===== src/rtl/ysyx_2022040010_icache_refill.sv =====
`default_nettype none
// ============================================================================
// Module   : ysyx_2022040010_icache_refill
// Purpose  : Instruction-cache miss refill engine. On a tag-stage miss it
//            issues one single-beat AXI-style read for the 64-bit line. It then
//            writes the returned line into the victim way of the data array,
//            updates tag/LRU through a refresh pulse and bypasses the line to
//            fetch. Only one request is outstanding at a time.
// Ports    : clk, rst               - clock, synchronous active-high reset
//            miss, lru, sram_addr   - miss request, victim way, fetch address
//            flush                  - pipeline flush (suppresses the refill)
//            arvalid/arready/araddr/arlen/arsize - read-address channel
//            rvalid/rready/rdata/rresp           - read-data channel
//            refresh                - one-cycle tag/LRU update pulse
//            data_we/data_index/data_wdata       - data-array write port
//            refill_valid/refill_data            - bypass to fetch
//            busy, err              - engine active / bus error pulse
// Revision : 1.0 - initial release
// ============================================================================
module ysyx_2022040010_icache_refill #(
    parameter int ADDR_WIDTH   = 64,
    parameter int INDEX_WIDTH  = 6,
    parameter int OFFSET_WIDTH = 3
) (
    input  logic                   clk,
    input  logic                   rst,
    input  logic                   miss,
    input  logic                   lru,
    input  logic [ADDR_WIDTH-1:0]  sram_addr,
    input  logic                   flush,
    output logic                   arvalid,
    input  logic                   arready,
    output logic [ADDR_WIDTH-1:0]  araddr,
    output logic [7:0]             arlen,
    output logic [2:0]             arsize,
    input  logic                   rvalid,
    output logic                   rready,
    input  logic [63:0]            rdata,
    input  logic [1:0]             rresp,
    output logic                   refresh,
    output logic [1:0]             data_we,
    output logic [INDEX_WIDTH-1:0] data_index,
    output logic [63:0]            data_wdata,
    output logic                   refill_valid,
    output logic [63:0]            refill_data,
    output logic                   busy,
    output logic                   err
);

    typedef enum logic [1:0] {
        S_IDLE = 2'd0,
        S_AR   = 2'd1,
        S_R    = 2'd2,
        S_DONE = 2'd3
    } state_t;

    localparam logic [1:0] c_RESP_OKAY = 2'b00;

    state_t                 r_state;
    state_t                 w_state_nxt;
    logic [ADDR_WIDTH-1:0]  r_araddr;
    logic [INDEX_WIDTH-1:0] r_index;
    logic                   r_victim;
    logic [63:0]            r_rdata;
    logic                   r_flush_pend;
    logic                   r_err;

    logic w_beat;
    logic w_resp_ok;
    logic w_flush_seen;
    logic w_unused_addr_lo;

    // Byte-offset bits are dropped because the request is line aligned.
    assign w_unused_addr_lo = ^sram_addr[OFFSET_WIDTH-1:0];

    assign w_beat       = (r_state == S_R) && rvalid;
    assign w_resp_ok    = (rresp == c_RESP_OKAY);
    // A flush arriving on the beat cycle itself must still cancel the refill.
    assign w_flush_seen = r_flush_pend || flush;

    always_comb begin
        w_state_nxt = r_state;
        case (r_state)
            S_IDLE: if (miss)    w_state_nxt = S_AR;
            S_AR:   if (arready) w_state_nxt = S_R;
            S_R: begin
                if (rvalid) begin
                    if (w_resp_ok && !w_flush_seen) w_state_nxt = S_DONE;
                    else                            w_state_nxt = S_IDLE;
                end
            end
            S_DONE:  w_state_nxt = S_IDLE;
            default: w_state_nxt = S_IDLE;
        endcase
    end

    always_ff @(posedge clk) begin
        if (rst) begin
            r_state      <= S_IDLE;
            r_araddr     <= '0;
            r_index      <= '0;
            r_victim     <= 1'b0;
            r_rdata      <= '0;
            r_flush_pend <= 1'b0;
            r_err        <= 1'b0;
        end else begin
            r_state <= w_state_nxt;
            r_err   <= w_beat && !w_resp_ok;

            if ((r_state == S_IDLE) && miss) begin
                r_araddr <= {sram_addr[ADDR_WIDTH-1:OFFSET_WIDTH], {OFFSET_WIDTH{1'b0}}};
                r_index  <= sram_addr[OFFSET_WIDTH+INDEX_WIDTH-1:OFFSET_WIDTH];
                r_victim <= lru;
            end

            if (w_beat) begin
                r_rdata <= rdata;
            end

            // The flag lives for one request; it is dropped whenever the
            // engine heads back to IDLE so it cannot leak into the next miss.
            if (w_state_nxt == S_IDLE) begin
                r_flush_pend <= 1'b0;
            end else if (((r_state == S_AR) || (r_state == S_R)) && flush) begin
                r_flush_pend <= 1'b1;
            end
        end
    end

    assign arvalid      = (r_state == S_AR);
    assign araddr       = r_araddr;
    assign arlen        = 8'd0;
    assign arsize       = 3'd3;
    assign rready       = (r_state == S_R);
    assign refresh      = (r_state == S_DONE);
    assign data_we      = (r_state == S_DONE) ? (r_victim ? 2'b10 : 2'b01) : 2'b00;
    assign data_index   = r_index;
    assign data_wdata   = r_rdata;
    assign refill_valid = (r_state == S_DONE);
    assign refill_data  = r_rdata;
    assign busy         = (r_state != S_IDLE);
    assign err          = r_err;

endmodule
`default_nettype wire


===== config.mk =====
export PLATFORM = ihp-sg13g2
export DESIGN_NAME = ysyx_2022040010_icache_refill
export DESIGN_NICKNAME = d
export VERILOG_FILES = /design/src/rtl/ysyx_2022040010_icache_refill.sv
export SDC_FILE = /design/constraint.sdc
export NUM_CORES = 1
export LEC_CHECK = 0
export ABC_AREA = 1
export BUFFER_PORTS_ARGS = -buffer_cell sg13g2_buf_2
export CAP_MARGIN = 20
export CELL_PAD_IN_SITES_DETAIL_PLACEMENT = 1
export CELL_PAD_IN_SITES_GLOBAL_PLACEMENT = 1
export CORE_MARGIN = 20
export CORE_UTILIZATION = 37
export CTS_BUF_LIST = sg13g2_buf_8 sg13g2_buf_16
export DETAILED_ROUTE_END_ITERATION = 10
export PLACE_DENSITY = 0.95
export SETUP_SLACK_MARGIN = 0.5
export SYNTH_ARGS = -nofsm -noshare
export SYNTH_HDL_FRONTEND = slang
export SYNTH_SLANG_ARGS = --single-unit

===== constraint.sdc =====
create_clock -name clk -period 2.8 [get_ports clk]
set_clock_uncertainty 0.2 [all_clocks]
set_input_delay 0.56 -clock clk [delete_from_list [all_inputs] [get_ports clk]]
set_output_delay 0.56 -clock clk [all_outputs]
set_load 0.05 [all_outputs]

===== ihp-sg13g2_excerpts/config.mk =====
# From ihp-sg13g2/config.mk (excerpt)
# The design's config.mk overrides what is set with ?=.
export DONT_USE_CELLS += \
sg13g2_lgcp_1 \
sg13g2_sighold \
sg13g2_slgcp_1 \
sg13g2_dfrbp_2
export IO_PLACER_V ?= Metal2
export IO_PLACER_H ?= Metal3
export MIN_ROUTING_LAYER    ?= Metal2
export MAX_ROUTING_LAYER    ?= Metal5

===== ihp-sg13g2_excerpts/tech.lef =====
# From ihp-sg13g2/lef/sg13g2_tech.lef (excerpt)
LAYER Metal1
  TYPE ROUTING ;
  DIRECTION HORIZONTAL ;
  PITCH 0.42 ;
  WIDTH 0.16 ;
END Metal1
LAYER Metal2
  TYPE ROUTING ;
  DIRECTION VERTICAL ;
  PITCH 0.48 ;
  WIDTH 0.20 ;
END Metal2
LAYER Metal3
  TYPE ROUTING ;
  DIRECTION HORIZONTAL ;
  PITCH 0.42 ;
  WIDTH 0.20 ;
END Metal3
LAYER Metal4
  TYPE ROUTING ;
  DIRECTION VERTICAL ;
  PITCH 0.48 ;
  WIDTH 0.20 ;
END Metal4
LAYER Metal5
  TYPE ROUTING ;
  DIRECTION HORIZONTAL ;
  PITCH 0.42 ;
  WIDTH 0.20 ;
END Metal5
# From ihp-sg13g2/lef/sg13g2_stdcell.lef (excerpt)
SITE CoreSite
  CLASS CORE ;
  SIZE 0.48 BY 3.78 ;
END CoreSite

===== ihp-sg13g2_excerpts/setRC.tcl =====
# From ihp-sg13g2/setRC.tcl (excerpt)
# kohm/um and pF/um, for estimates until the routed wires are extracted.
set_layer_rc -layer Metal2 -resistance 2.53519E-03 -capacitance 1.69121E-04
set_layer_rc -layer Metal3 -resistance 1.54329E-03 -capacitance 1.82832E-04
set_layer_rc -layer Metal4 -resistance 6.31424E-04 -capacitance 1.66454E-04
set_layer_rc -layer Metal5 -resistance 6.84051E-04 -capacitance 8.57431E-05
set_wire_rc -signal -resistance 2.07259E-03 -capacitance 1.73072E-04
set_wire_rc -clock -resistance 2.48603E-03 -capacitance 1.44812E-04

===== ihp-sg13g2_excerpts/cells.lib =====
/* Excerpt of the cell library that the flow read, with its values unchanged. Cells: for some kinds
   of gate, the type with the most total area after synthesis (run 1). Some cells of the worst setup
   path after synthesis (run 1) are included. Some of that path's arcs have their delay table, in
   full. Further tables are examples, with their first few index points only. Other cells,
   attributes and tables are omitted. */
/* ihp-sg13g2/lib/sg13g2_stdcell_typ_1p20V_25C.lib */
library (sg13g2_stdcell_typ_1p20V_25C) {
  delay_model : table_lookup;
  capacitive_load_unit (1,pf);
  leakage_power_unit : "1pW";
  time_unit : "1ns";
  voltage_unit : "1V";
  nom_temperature : 25;
  nom_voltage : 1.2;
  operating_conditions (sg13g2_stdcell_typ_1p20V_25C) {
    process : 1;
    temperature : 25;
    voltage : 1.2;
  }
  power_lut_template (POWER_7x7ds1) {
    variable_1 : input_transition_time;
    variable_2 : total_output_net_capacitance;
  }
  lu_table_template (TIMING_DELAY_7x7ds1) {
    variable_1 : input_net_transition;
    variable_2 : total_output_net_capacitance;
  }
  power_lut_template (passive_POWER_7x1ds1) {
    variable_1 : input_transition_time;
  }
  cell (sg13g2_a21oi_1) {
    area : 9.072;
    cell_leakage_power : 114.477;
    pin (Y) {
      direction : "output";
      function : "!((A1*A2)+B1)";
      internal_power () {
        related_pin : "B1";
        rise_power (POWER_7x7ds1) {
          index_1 ("0.0186, 0.0966, 0.174");
          index_2 ("0.001, 0.0234, 0.039");
          values ( \
            "0.00220478, 0.00264468, 0.0026041", \
            "0.00214634, 0.00240001, 0.00244723", \
            "0.00229774, 0.00232475, 0.00238325" \
          );
        }
      }
    }
    pin (A1) {
      direction : "input";
      capacitance : 0.00301392;
      rise_capacitance : 0.00298592;
      fall_capacitance : 0.00304192;
    }
    pin (A2) {
      direction : "input";
      capacitance : 0.00304949;
      rise_capacitance : 0.00309582;
      fall_capacitance : 0.00300316;
    }
    pin (B1) {
      direction : "input";
      capacitance : 0.00287829;
      rise_capacitance : 0.0029488;
      fall_capacitance : 0.00280779;
    }
  }
  cell (sg13g2_buf_1) {
    area : 7.2576;
    cell_leakage_power : 110.317;
    pin (X) {
      direction : "output";
      function : "A";
      timing () {
        related_pin : "A";
        timing_sense : positive_unate;
        timing_type : combinational;
        cell_rise (TIMING_DELAY_7x7ds1) {
          index_1 ("0.0186, 0.0966, 0.174, 0.3294, 0.6408, 1.263, 2.5074");
          index_2 ("0.001, 0.0234, 0.039, 0.0648, 0.108, 0.18, 0.3");
          values ( \
            "0.0497009, 0.115315, 0.158891, 0.230819, 0.350969, 0.551218, 0.884669", \
            "0.0829743, 0.149228, 0.192875, 0.26469, 0.385024, 0.585176, 0.91895", \
            "0.103788, 0.170779, 0.214343, 0.286279, 0.406452, 0.606907, 0.940268", \
            "0.132908, 0.202704, 0.246186, 0.317797, 0.437829, 0.63809, 0.971759", \
            "0.172056, 0.249008, 0.292117, 0.363637, 0.483223, 0.683356, 1.01661", \
            "0.224761, 0.315172, 0.358203, 0.429152, 0.5489, 0.747993, 1.08054", \
            "0.295565, 0.406667, 0.45348, 0.525325, 0.64542, 0.845755, 1.1786" \
          );
        }
      }
    }
    pin (A) {
      direction : "input";
      capacitance : 0.00226339;
      rise_capacitance : 0.00229273;
      fall_capacitance : 0.00223405;
    }
  }
  cell (sg13g2_dfrbpq_1) {
    area : 48.9888;
    cell_leakage_power : 510.516;
    pin (Q) {
      direction : "output";
      function : "IQ";
      timing () {
        related_pin : "CLK";
        timing_sense : non_unate;
        timing_type : rising_edge;
        cell_rise (TIMING_DELAY_7x7ds1) {
          index_1 ("0.0186, 0.0966, 0.174, 0.3294, 0.6408, 1.263, 2.5074");
          index_2 ("0.001, 0.0234, 0.039, 0.0648, 0.108, 0.18, 0.3");
          values ( \
            "0.156312, 0.221556, 0.264872, 0.336742, 0.456284, 0.655461, 0.98727", \
            "0.193883, 0.259702, 0.303134, 0.374646, 0.494267, 0.693571, 1.02603", \
            "0.219552, 0.28525, 0.328671, 0.400172, 0.519756, 0.718981, 1.05283", \
            "0.258003, 0.323679, 0.367198, 0.438686, 0.558207, 0.75734, 1.0894", \
            "0.313349, 0.378983, 0.422406, 0.494019, 0.613563, 0.812697, 1.14462", \
            "0.389671, 0.455303, 0.498808, 0.570266, 0.689911, 0.889149, 1.22102", \
            "0.492522, 0.55849, 0.601935, 0.673454, 0.793027, 0.992345, 1.32417" \
          );
        }
      }
    }
    pin (CLK) {
      direction : "input";
      capacitance : 0.00276968;
      rise_capacitance : 0.00296935;
      fall_capacitance : 0.00253673;
      internal_power () {
        rise_power (passive_POWER_7x1ds1) {
          index_1 ("0.0186, 0.0966, 0.174");
          values ( \
            "0.0110468, 0.0106605, 0.0106869" \
          );
        }
      }
    }
    pin (D) {
      direction : "input";
      capacitance : 0.00141962;
      rise_capacitance : 0.00140953;
      fall_capacitance : 0.00142972;
    }
    pin (RESET_B) {
      direction : "input";
      capacitance : 0.00508666;
      rise_capacitance : 0.00509659;
      fall_capacitance : 0.00507838;
    }
    ff (IQ,IQN) {
      clear : "RESET_B'";
      clocked_on : "CLK";
      next_state : "D";
    }
  }
  cell (sg13g2_inv_1) {
    area : 5.4432;
    cell_leakage_power : 63.0032;
    pin (Y) {
      direction : "output";
      function : "!(A)";
    }
    pin (A) {
      direction : "input";
      capacitance : 0.00286745;
      rise_capacitance : 0.0029192;
      fall_capacitance : 0.00281571;
    }
  }
  cell (sg13g2_nand2_1) {
    area : 7.2576;
    pin (Y) {
      direction : "output";
      function : "!(A*B)";
      timing () {
        related_pin : "B";
        timing_sense : negative_unate;
        timing_type : combinational;
        cell_fall (TIMING_DELAY_7x7ds1) {
          index_1 ("0.0186, 0.0966, 0.174, 0.3294, 0.6408, 1.263, 2.5074");
          index_2 ("0.001, 0.0234, 0.039, 0.0648, 0.108, 0.18, 0.3");
          values ( \
            "0.0350609, 0.128175, 0.191859, 0.297118, 0.473446, 0.766725, 1.25585", \
            "0.0596944, 0.16506, 0.229528, 0.335047, 0.5114, 0.805367, 1.2942", \
            "0.0739712, 0.196359, 0.264002, 0.370969, 0.547623, 0.84148, 1.33094", \
            "0.0923331, 0.247586, 0.323694, 0.43819, 0.618674, 0.913244, 1.40263", \
            "0.116725, 0.327295, 0.421046, 0.55329, 0.750662, 1.05624, 1.54838", \
            "0.151386, 0.445147, 0.56843, 0.735453, 0.970356, 1.31214, 1.83084", \
            "0.202186, 0.606791, 0.781096, 1.00635, 1.30755, 1.72415, 2.31785" \
          );
        }
      }
    }
    pin (A) {
      direction : "input";
      capacitance : 0.00288593;
      rise_capacitance : 0.00292764;
      fall_capacitance : 0.00284422;
    }
    pin (B) {
      direction : "input";
      capacitance : 0.00297812;
      rise_capacitance : 0.00309603;
      fall_capacitance : 0.0028602;
    }
  }
  cell (sg13g2_o21ai_1) {
    area : 9.072;
    cell_leakage_power : 126.64;
    pin (Y) {
      direction : "output";
      function : "!((A1+A2)*B1)";
    }
    pin (A1) {
      direction : "input";
      capacitance : 0.00337155;
      rise_capacitance : 0.00346418;
      fall_capacitance : 0.00327892;
    }
    pin (A2) {
      direction : "input";
      capacitance : 0.0033406;
      rise_capacitance : 0.00352754;
      fall_capacitance : 0.00315366;
    }
    pin (B1) {
      direction : "input";
      capacitance : 0.00320963;
      rise_capacitance : 0.00329962;
      fall_capacitance : 0.00311964;
    }
  }
}

# Yosys cells after proc, flatten, opt, wreduce, memory -nomap -nowiden
# Index checks and enable logic that the tools add are counted.
[word_totals]
regBits = 136
wordCells = 31
out_inout_bits = 217
in_bits = 137
[op_classes]
reduce_logical = 14
n_eq_ne = 3
mux = 7
[ops]
columns = ["op", "n"]
rows = [
  ["two-way mux 2 bit", 6],
  ["case mux 2 bit (4 select lines)", 1],
  ["logical NOT 2 bit", 3],
  ["logical AND 1 bit", 5],
  ["equality test 2 bit (second input constant)", 2],
  ["equality test 2 x 1 -> 1 bit (second input constant)", 1],
  ["logical NOT 1 bit", 2],
  ["logical OR 1 bit", 2],
  ["nonzero test 2 bit", 1],
  ["OR reduction 2 bit", 1],
]

# Logic depth before layout (Yosys ltp)
# Gate-level depths: netlist (run 1).
[depth]
ltp_word = 8
mapped_depth = 7

# Worst setup path before layout (run 1)
# OpenSTA, ideal clock, no wires.
[synth_path]
path_kind = "flip-flop to output port"
startpoint = "register r_state[1]"
endpoint = "output port refresh"
arrival_time_ns = 0.745
required_time_ns = 2.040
stages_incl_launch_ff = 4
setup_slack_ns = 1.295
cell_sequence = "dfrbpq_1 nand2_1 inv_1 buf_1"
[synth_via]
elab_chain_cells = 1
[synth_rtl]
columns = ["element", "line", "source"]
rows = [
  ["start: declaration", "59", "state_t r_state;"],
  ["start signal: assignment", "107", "r_state <= w_state_nxt;"],
  ["equality test 2 bit", "--", ""],
  ["end: declaration", "40", "output logic refresh,"],
]
# No other way between the ends.

# Worst setup path in the final report (run 1)
[layout_path]
startpoint = "input port miss"
endpoint = "register r_araddr[40], in the netlist araddr[40]"
[layout_via]
elab_chain_cells = 1
[layout_rtl]
columns = ["element", "line", "source"]
rows = [
  ["start: declaration", "27", "input logic miss,"],
  ["logical AND 1 bit", "110", "if ((r_state == S_IDLE) && miss) begin"],
  ["end signal: assignment", "111", "r_araddr <= {sram_addr[ADDR_WIDTH-1:OFFSET_WIDTH], {OFFSET_WIDTH{1'b0}}};"],
  ["end: declaration", "61", "logic [ADDR_WIDTH-1:0] r_araddr;"],
]
# No other way between the ends.
# A chain may end at the register's enable or synchronous reset.

# Use of the excerpt's cells after synthesis (run 1)
[synth_cells_by_type]
columns = ["cell_type", "n", "area_um2"]
rows = [
  ["dfrbpq_1", 130, 6368.5],
  ["a21oi_1", 128, 1161.2],
  ["o21ai_1", 127, 1152.1],
  ["inv_1", 133, 723.9],
  ["buf_1", 94, 682.2],
  ["nand2_1", 6, 43.5],
  ["other types (11)", 51, 547.9],
  ["total", 669, 10679.6],
]

# Slew, load and delay along the worst setup path after synthesis (run 1)
# OpenSTA, ideal clock, no wires.
[synth_path_start]
path_kind = "flip-flop to output port"
launch_clk_at_ns = 0.0000
[synth_arcs]
columns = ["cell_type", "pins", "edges", "in_slew_ns", "load_cap_pF", "arc_delay_ns", "out_arrival_ns"]
rows = [
  ["dfrbpq_1", "CLK->Q", "rise->rise", 0.0000, 0.0180, 0.1968, 0.1968],
  ["nand2_1", "B->Y", "rise->fall", 0.0824, 0.0085, 0.0898, 0.2866],
  ["inv_1", "A->Y", "fall->rise", 0.0694, 0.0553, 0.2021, 0.4886],
  ["buf_1", "A->X", "rise->rise", 0.2305, 0.0500, 0.2565, 0.7452],
]
[synth_path_end]
arrival_time_ns = 0.7452
required_time_ns = 2.0400
setup_slack_ns = 1.2948

==> metrics.md, run 1 <==
| Metric | Value |
|---|---|
| Mean post-synth cell area | 16.0 um^2 |
| Core box area | 28200 um^2 |
| Commonest non-fill, non-tap cells in the layout | buf_2, inv_1, tiehi, dfrbpq_1, a21oi_1 |
| Metal2 wire length | 18900 um |
| GPL Wtd Cong | 0.659 |
| Yosys Warn Count | 1 |
| Largest net degree at the start of global routing | 17 |
| Clock Latency Late Sink | 0.36 ns |
| Nets | 1281 |
| Wire length of the first global-routing pass | 50000 um |
| Routed via count | 5779 |
| Worst Tran Pin Value | 0.649 ns |
| Number of filler cells placed in the layout | 1993 |
| Clock Power Share | 42.0% |
| Synth top area cells | dfrbpq_1, a21oi_1, o21ai_1 |
| Commonest non-fill, non-tap cell in the layout | buf_2 |
| Fin crit period | 1.80 ns |
| Hold_sp | r_flush_pend$_SDFFE_PP0P_ |
| CTS tree | done |
| CP required | 2.83 ns |
| FF-to-FF End | araddr[40]$_SDFFE_PP0P_ |
| DRT Pass-1 Iters | 4 |
| Clk slew on worst S/H paths | 0.02 ns |
| Metal4 wire length | 682 um |
| Sequential share of the synthesized area | 59.6% |
| Initial Utilization | 37.9% |
| Cells after DPL | 1093 |
| Final Non-Filler Cells | 1144 |
| Worst path arrival time | 1.83 ns |
| Port Buffers | 336 |
| Site row count | 44 |
| Post-route ant nets | 0 |
| Final Slew Violations | 0 |
| Worst Setup Path Type | in2reg |
| Logic pwr share | 10.9% |
| CTS H-tree depth | 5 |
| Post-DR wirelength/cell | 30.2 um |
| DRT iter0 DRCs | 315 |
| Min-Delay Path Class | reg2reg |
| Distinct cells, synth | 17 |
| R2R setup slack | 1.02 ns |
| Highest clock rate | 0.555 GHz |
| Critical Path Fanout Max | 8 |
| Final WL | 34500 um |
| Tapcells | 0 |
| Setup TNS Final | 0 ns |
| Clock Sink Count | 130 |
| Failing checks | max-fanout violations |
| Synth top area share | 59.6% |
| P_leak | 0.760 uW |
| Period utilisation layout | 64.3% |
| Final Setup Violations | 0 |
| Die Y | 210 um |
| CTS buffer count | 49 |
| Layout cell share with drive strength beyond 1 | 34.4% |
| Root Buffer | buf_8 |
| Antenna violations before repair | 0 |
| Antenna Cells | 0 |
| Crit. End Element | register |
| IO Pins | 354 |
| CTS Buffer Depth | 3 |
| Vias in the first global route | 6055 |
| PostCTS Resize Cnt | 0 |
| Worst reg2reg path startpoint | r_state[0]$_SDFF_PP0_ |
| Hold_buf cts | 0 |
| Hold Path Depth | 2 |
| Die Area | 44100 um^2 |
| Peak VDD IR | 5.63 mV |
| Hold WS | 0.0884 ns |
| Area leader, netlist | dfrbpq_1 |
| DRC Markers | 0 |
| Flop pwr share | 47.1% |
| Max_cap viols | 0 |
| Final Hold Viols | 0 |
| DP HPWL | 27500 um |
| Reg2Reg Depth | 6 |
| Pwr Density | 362 nW/um^2 |
| Die width | 210 um |
| Gate Count Post-Synth | 669 |
| Max-fanout violation count | 1 |
| Synth Register Bits | 130 |
| Relative slew margins | 74.1% |
| Total track usage | 10.3% |
| Cell Area, Synth | 10700 um^2 |
| Outcome | complete, but fails checks |
| Overflow after GRT | 0 |
| Power Internal | 4520 uW |
| Vias per cell | 5.05 |
| Worst hold endpoint | r_flush_pend$_SDFFE_PP0P_ |
| Sw power | 1190 uW |
| Post CTS Setup Buffer Count | 0 |
| Switching share of power | 20.9% |
| RSZ-0062 raised after global routing | no |
| Metal3 wire length | 14900 um |
| Critical path launch point type | primary input |
| Area Overhead vs Synth | 47.7% |
cells by family after synthesis:
group           after synthesis  synth area share, %
flops                       130                 59.6
buf+inv                     260                 16.9
compound gates              255                 21.7
simple gates                 22                 1.66
other cells                   2                0.136
stage by stage:
stage	util, %	power [uW]	instance area (um^2)	worst slack (ns)
detailed placement	50.6	3320	14300	0.622
finish	56.0	5720	15800	0.999
floorplan	-	3100	11700	1.29
CTS	56.0	5730	15800	0.998
global placement	50.6	3300	14300	0.806
global route	56.0	5880	15800	0.872
per-layer routing:
layer   track usage [%]  share of wire [%]
Metal2             26.9                 55
Metal3             15.4                 43
Metal4           0.0501                2.0
Metal5                0                  0
critical path, stage by stage:
cell and delay, ns:
buf_2 0.05, inv_1 0.03, nor3_1 0.50, buf_8 0.22, buf_2 0.10, buf_1 0.18, o21ai_1 0.10, a21oi_1 0.10
worst max path at each step:
stage / cells after the start / startpoint / to / slack, ns
after floorplan: 3 / r_state[1]$_SDFF_PP0_ / refresh / 1.29
after global placement: 7 / miss / araddr[14]$_SDFFE_PP0P_ / 0.81
after detailed placement: 8 / miss / araddr[40]$_SDFFE_PP0P_ / 0.62
after CTS: 6 / r_state[0]$_SDFF_PP0_ / araddr[40]$_SDFFE_PP0P_ / 1.0
after global routing: 6 / r_state[0]$_SDFF_PP0_ / araddr[40]$_SDFFE_PP0P_ / 0.87
final: 8 / miss / araddr[40]$_SDFFE_PP0P_ / 1.0
power by group through the flow:
| stage | clock network, uW | registers, uW | logic [uW] |
|---|---|---|---|
| finish | 2400 | 2690 | 625 |
| global route | 2520 | 2700 | 666 |
| CTS | 2420 | 2690 | 619 |
| detailed placement | 0 | 2710 | 612 |
| global placement | 0 | 2710 | 592 |
| floorplan | 0 | 2860 | 235 |
state kept, by name, summed over array words and instances (netlist names):
name,flops
r_victim,1
err,1
data_index,5
data_wdata,64
r_flush_pend,1
r_state,2
araddr,56
area by class of cell:
| cell class | instances | area, um^2 | area share, % |
|---|---|---|---|
| Multi-Input combinational cell | 277 | 2490 | 15.8 |
| Sequential cell | 130 | 6370 | 40.4 |
| Clock inverter | 2 | 10.9 | 0.0690 |
| Timing Repair Buffer | 409 | 3630 | 23.0 |
| Tie cell | 144 | 1050 | 6.62 |
| Clock buffer | 49 | 1500 | 9.53 |
| Inverter | 133 | 724 | 4.59 |
synth_stat cells (all sizes together):
master  instances
nor2            9
inv           133
nand2           7
o21ai         127
tiehi           1
a21oi         128
dfrbpq        130
tielo           1
nor2b           1
buf           127
nor3            4
and2            1
No activity file was read; power rests on OpenSTA's default activity.
==> run 2, diff against run 1 <==
- ABC_AREA: 1 -> 0
- CORE_UTILIZATION: 37 -> 32
- PLACE_DENSITY: 0.95 -> 0.87
- clock period: 2.8 -> 1.5 ns (I/O delays scaled with it)
==> metrics.md, run 2 <==
| Metric | Value |
|---|---|
| Initial Utilization | 32.6% (-5.3 points) |
| Layout cell share with drive strength beyond 1 | 47.1% (+13 points) |
| Worst path arrival time | 1.53 ns (-0.30 ns) |
| Antenna violations before repair | 0 (unchanged) |
| Largest net degree at the start of global routing | 17 (unchanged) |
| CP Buf/Inv Count | 7 (+2) |
| Vias per cell | 6.09 (+21%) |
| Worst Setup Path Type | reg2reg |
| FF-to-FF End | araddr[52]$_SDFFE_PP0P_ |
| Min-Delay Path Class | in2reg |
| P_leak | 0.771 uW (+1.5%) |
| Root Buffer | buf_8 |
| Synth Register Bits | 130 (unchanged) |
| Post-Route Utilization | 73.2% (+17 points) |
| Vias in the first global route | 8459 (+40%) |
| CTS H-tree depth | 5 (unchanged) |
| DRT iter0 DRCs | 808 (+160%) |
| CTS tree | done |
| Final Setup Violations | 3 (+3) |
| CTS buffer count | 49 (unchanged) |
| Post-route ant nets | 0 (unchanged) |
| Commonest non-fill, non-tap cell in the layout | buf_8 |
| Fin crit period | 1.51 ns |
| Cell chain of the critical path | buf_2 > nor2_2 > buf_1 > buf_1 > buf_2 > buf_16 > buf_16 > buf_16 > nand3_1 > a21oi_1 |
| Worst Tran Pin Value | 0.266 ns (-0.384 ns) |
| Mean post-synth cell area | 16.6 um^2 (+3.7%) |
| Peak VDD IR | 7.57 mV (+35%) |
| Die Y | 228 um (+8.7%) |
| Top-count cell post-synth | dfrbpq_1 |
| Final Slew Violations | 0 (unchanged) |
| Tapcells | 0 (unchanged) |
| Die Area | 52000 um^2 (+18%) |
| Overflow after GRT | 0 (unchanged) |
| Crit. End Element | register |
| Worst reg2reg path startpoint | r_state[1]$_SDFF_PP0_ |
| CP peak stage delay | 0.19 ns (-0.31 ns) |
| DRT Pass-1 Iters | 5 (+1) |
| Antenna Cells | 0 (unchanged) |
| Clock Sink Count | 130 (unchanged) |
| CP required | 1.52 ns (-1.31 ns) |
| Reg2Reg Depth | 10 (+4) |
| Metal4 wire length | 4810 um (+600%) |
| IO Pins | 354 (unchanged) |
| Core box area | 34800 um^2 (+23%) |
| Routed via count | 9098 (+57%) |
| Hold Path Depth | 3 (+1) |
| Cell repeated most along the worst path | buf_16 |
| Highest clock rate | 0.663 GHz |
| Period utilisation layout | 101% |
| Worst path top cell family by delay | buffers and inverters |
| Metal2 wire length | 35500 um (+88%) |
| Total Power | 11800 uW (+110%) |
| Relative slew margins | 89.4% (+15 points) |
| Failing checks | max-fanout violations, negative setup slack |
| Wire length of the first global-routing pass | 78100 um (+56%) |
| Post-DR wirelength/cell | 44.5 um (+48%) |
| DP HPWL | 29100 um (+5.8%) |
| Final Non-Filler Cells | 1493 (+31%) |
| Yosys Warn Count | 1 (unchanged) |
| Site row count | 49 (+11%) |
| Max-fanout violation count | 1 (unchanged) |
| Area Overhead vs Synth | 125% |
| Final setup margin | -0.00776 ns (-1.01 ns) |
| Nets | 1628 (+27%) |
| Final WL | 66500 um (+93%) |
| Pwr Density | 463 nW/um^2 (+28%) |
| DRC Markers | 0 (unchanged) |
| Cell Area, Synth | 11300 um^2 (+6.0%) |
| Total track usage | 13.8% (+3.6 points) |
| R2R setup slack | -0.008 ns (-1.03 ns) |
| Synth Flop Type | dfrbpq_1 |
| Clk slew on worst S/H paths | 0.03 ns (about the same) |
| Slowest cell on crit path | dfrbpq_2 |
| Clock Latency Late Sink | 0.37 ns (about the same) |
| CTS Buffer Depth | 3 (unchanged) |
| Distinct cells, synth | 26 (+9) |
| RSZ-0062 raised after global routing | yes |
| Die width | 228 um (+8.7%) |
| Critical path launch point type | register |
| Synth top area share | 56.2% (-3.4 points) |
| Synth top area cells | dfrbpq_1, a21oi_1, nand3_1 |
| Commonest cells in the synthesized netlist | dfrbpq_1, a21oi_1, nand3_1 |
| Critical Path Fanout Max | 7 (-1) |
| Cells after DPL | 1125 (+2.9%) |
| Area leader, netlist | dfrbpq_1 |
| GPL Wtd Cong | 0.594 (-9.8%) |
| Worst hold endpoint | araddr[29]$_SDFFE_PP0P_ |
| Port Buffers | 336 (unchanged) |
| Max reg flops | 64 (unchanged) |
| Sequential share of the synthesized area | 56.2% (-3.4 points) |
| Outcome | complete, but fails checks |
| Max_cap viols | 0 (unchanged) |
| Gate Count Post-Synth | 684 (+2.2%) |
| Final Hold Viols | 0 (unchanged) |
| Metal3 wire length | 26100 um (+75%) |
| Hold_sp | miss |
| Commonest non-fill, non-tap cells in the layout | buf_8, buf_1, buf_2, tiehi, dlygate4sd3_1 |
[run 2: cell types whose count changed in the layout (fill, tap and decap cells not counted), moves of 62 or more]
cell / previous run / this run
inv_1: 135 / 8
dfrbpq_1: 130 / 2
o21ai_1: 127 / 65
dlygate4sd3_1: 0 / 132
buf_8: 36 / 251
nand3_1: 0 / 126
dfrbpq_2: 0 / 128
buf_1: 66 / 208
buf_2: 340 / 153
[run 2: cell type report]
cell class | instances | area (um^2)
clock inverters | 4 | 21.8
repair buffers | 763 | 12300
flip-flops and latches | 130 | 6600
clock buffers | 49 | 1500
inverters | 6 | 47.2
multi-input cells | 397 | 3960
tie cells | 144 | 1050
fillers | 1961 | 9310
[run 2: tightest hold or removal path, stage by stage]
cell and delay (ns):
buf_2 0.11, nand3_1 0.08, a21oi_1 0.07
[run 2: where the power goes]
part           total, uW  switching (uW)  internal [uW]
combinational       2110            1020           1100
sequential          5010             107           4910
clock               4660            1490           3170
[run 2: through the flow]
| step | setup WS, ns | instance area [um^2] | hold slack, ns | setup TNS (ns) |
|---|---|---|---|---|
| global route | -0.0851 | 25500 | 0.0433 | -1.24 |
| global placement | 0.165 | 15300 | 0.0845 | 0 |
| detailed placement | 0.131 | 15300 | 0.0884 | 0 |
| finish | -0.00776 | 25500 | 0.0465 | -0.0103 |
| CTS | 0.0154 | 23100 | 0.00570 | 0 |
| floorplan | 0.338 | 13300 | 0.0967 | 0 |
[run 2: kinds of logic (layout without fill, tap and decap cells)]
family | count (synthesis) | count (layout) | synth area share [%]
DFF | 130 | 130 | 56.2
other | 2 | 144 | 0.128
and+or+nand+nor | 202 | 202 | 15.3
buffers and inverters | 155 | 822 | 12.7
AOI/OAI and AO/OA | 195 | 195 | 15.7
[run 2: routing by layer]
metal	track usage, %	share of wire, %	vias up
Metal2	37.5	53	4700
Metal3	19.4	39	536
Metal4	0.492	7.2	12
Metal5	0	0.12	-
Metal1	-	-	3850
[run 2: worst max-delay path by stage]
stage | start | endpoint | cells past startpoint
after floorplan | r_state[0]$_SDFF_PP0_ | data_we[0] | 2
after CTS | r_state[0]$_SDFF_PP0_ | data_we[0] | 3
final | r_state[1]$_SDFF_PP0_ | araddr[52]$_SDFFE_PP0P_ | 10
after global routing | r_state[1]$_SDFF_PP0_ | araddr[52]$_SDFFE_PP0P_ | 10
after detailed placement | rvalid | data_wdata[44]$_SDFFE_PP0P_ | 6
after global placement | rvalid | data_wdata[15]$_SDFFE_PP0P_ | 7
[run 2: timing repair]
action | CTS | global route
gates resized for setup | 456 | 224
endpoints found under the setup margin | 332 | 333
hold buffers | 132 | 0
setup buffers | 96 | 87
hold endpoints to repair | 130 | 0
pin swaps | 131 | 114
==> run 3, diff against run 2 <==
- CELL_PAD_IN_SITES_DETAIL_PLACEMENT: 1 -> 0
- CTS_CLUSTER_DIAMETER: unset -> 30
==> metrics.md, run 3 (synthesis results as in run 2) <==
| Metric | Value |
|---|---|
| Outcome | complete, but fails checks |
| Failing checks | max-fanout violations |
| Crit path launch | r_state[0]$_SDFF_PP0_ |
| Fin crit period | 1.45 ns (-0.0625 ns) |
| Routed via count | 8156 (-10%) |
| Die Area | 52000 um^2 (unchanged) |
| Cell chain of the critical path | and2_2 > nor2b_2 > buf_8 |
| Total track usage | 11.2% (-2.6 points) |
| Hold WS | 0.0596 ns (+0.0131 ns) |
| Largest net degree at the start of global routing | 17 (unchanged) |
| Core box area | 34800 um^2 (unchanged) |
| CTS Buffer Depth | 3 (unchanged) |
| CP required | 1.00 ns (-0.52 ns) |
| Highest clock rate | 0.692 GHz (+4.3%) |
| DP HPWL | 26800 um (-7.9%) |
| Site row count | 49 (unchanged) |
| CTS tree | done |
| Sw power | 2360 uW (-9.7%) |
| Tapcells | 0 (unchanged) |
| Final Hold Viols | 0 (unchanged) |
| Clock Latency Late Sink | 0.36 ns (about the same) |
| Max reg flops | 64 (unchanged) |
| Final Setup Violations | 0 (-3) |
| Clock Sink Count | 130 (unchanged) |
| Die Y | 228 um (unchanged) |
| Nets | 1589 (-2.4%) |
| Root Buffer | buf_8 |
| Worst path arrival time | 0.95 ns (-0.58 ns) |
| Vias per cell | 5.61 (-7.9%) |
| Port Buffers | 336 (unchanged) |
| IO Pins | 354 (unchanged) |
| GPL Wtd Cong | 0.594 (unchanged) |
| Post-DR wirelength/cell | 34.8 um (-22%) |
| Relative slew margins | 92.2% (+2.8 points) |
| Critical Path Fanout Max | 6 (-1) |
| Power Internal | 9130 uW (-0.53%) |
| Logic pwr share | 16.9% (-1.0 points) |
| Peak VDD IR | 6.16 mV (-19%) |
| CTS buffer count | 49 (unchanged) |
| Die width | 228 um (unchanged) |
| Min-Delay Path Class | in2reg |
| Antenna violations before repair | 0 (unchanged) |
| Commonest non-fill, non-tap cell in the layout | buf_8 |
| RSZ-0062 raised after global routing | yes |
| Worst Setup Path Type | reg2out |
| Post-route ant nets | 0 (unchanged) |
| Slowest cell on crit path | dfrbpq_2 |
| Hold_sp | rst |
| Clk slew on worst S/H paths | 0.03 ns (about the same) |
| Wire length of the first global-routing pass | 65100 um (-17%) |
| Post-Route Utilization | 71.6% (-1.6 points) |
| DRC Markers | 0 (unchanged) |
| DRT iter0 DRCs | 593 (-27%) |
| Max-fanout violation count | 1 (unchanged) |
| Pwr Density | 462 nW/um^2 (-0.31%) |
| Crit. End Element | output port |
| Period utilisation layout | 96.4% (-4.2 points) |
| Clock Power Share | 39.6% (about the same) |
| Final Slew Violations | 0 (unchanged) |
| Initial Utilization | 32.6% (unchanged) |
| Number of filler cells placed in the layout | 1258 (-36%) |
| CTS H-tree depth | 5 (unchanged) |
| Flop pwr share | 43.5% (+1.0 points) |
| P_leak | 1.02 uW (+32%) |
| Max_cap viols | 0 (unchanged) |
| Final WL | 50500 um (-24%) |
| Antenna Cells | 0 (unchanged) |
| CP peak stage delay | 0.21 ns (+0.02 ns) |
| Vias in the first global route | 7836 (-7.4%) |
| Worst reg2reg path startpoint | r_state[1]$_SDFF_PP0_ |
| DRT Pass-1 Iters | 5 (unchanged) |
| Critical path launch point type | register |
| Overflow after GRT | 0 (unchanged) |
| Area Overhead vs Synth | 120% |
| Worst Tran Pin Value | 0.196 ns (-0.0693 ns) |
| Switching share of power | 20.5% (-1.6 points) |
| Commonest non-fill, non-tap cells in the layout | buf_8, buf_1, buf_2, dlygate4sd3_1, tiehi |
| Layout cell share with drive strength beyond 1 | 45.3% (-1.8 points) |
run 3: through the flow:
step / worst slack [ns] / TNS [ns] / cell area [um^2] / instances / power [uW]
5_1_grt: -0.0190 / -0.0304 / 24900 / 1454 / 11800
6_report: 0.0547 / 0 / 24900 / 1454 / 11500
4_1_cts: 0.0244 / 0 / 23000 / 1397 / 11100
3_5_place_dp: 0.147 / 0 / 15300 / 1125 / 5950
3_3_place_gp: 0.165 / 0 / 15300 / 1125 / 5940
2_1_floorplan: 0.338 / 0 / 13300 / 826 / 5640
run 3: worst max-delay path: cells and delay by family, from the launching register on:
family,cells,cell delay [ns]
buf+inv,1,0.10
flops,1,0.21
simple gates,2,0.27
run 3: layout make-up:
cell class	count	area [um^2]	share of cell area, %
multi-input combinational	397	3740	15.0
tie	144	1050	4.20
inverter	6	39.9	0.160
sequential	130	6600	26.5
clock buffer	49	1500	6.04
timing repair buffer	724	11900	48.0
clock inverter	4	21.8	0.0875
run 3: timing repair:
action	in CTS	in global routing
endpoints found under the setup margin	332	333
pin swaps	123	106
hold buffers	133	0
gates resized for setup	445	187
endpoints found under the hold margin	130	0
setup buffers	86	57
run 3: power groups by stage:
| stage | combinational (uW) | clock [uW] | sequential [uW] |
|---|---|---|---|
| 3_3_place_gp | 970 | 0 | 4970 |
| 4_1_cts | 1600 | 4510 | 4970 |
| 5_1_grt | 2020 | 4750 | 5010 |
| 3_5_place_dp | 977 | 0 | 4970 |
| 2_1_floorplan | 471 | 0 | 5170 |
| 6_report | 1940 | 4550 | 5000 |
run 3: per-layer routing:
layer | track usage [%] | up-vias | wire length (um)
Metal1 | - | 3784 | -
Metal2 | 29.9 | 3906 | 27100
Metal3 | 16.1 | 450 | 20000
Metal4 | 0.611 | 16 | 3390
Metal5 | 0 | - | 71
run 3: final timing paths:
| check | end | slack (ns) | depth (start not counted) |
|---|---|---|---|
| worst min-delay path | data_wdata[20]$_SDFFE_PP0P_ | 0.06 | 4 |
| worst min register to register | araddr[26]$_SDFFE_PP0P_ | 0.12 | 2 |
| worst max-delay path | data_we[0] | 0.05 | 3 |
| worst max register to register | data_wdata[54]$_SDFFE_PP0P_ | 0.07 | 9 |
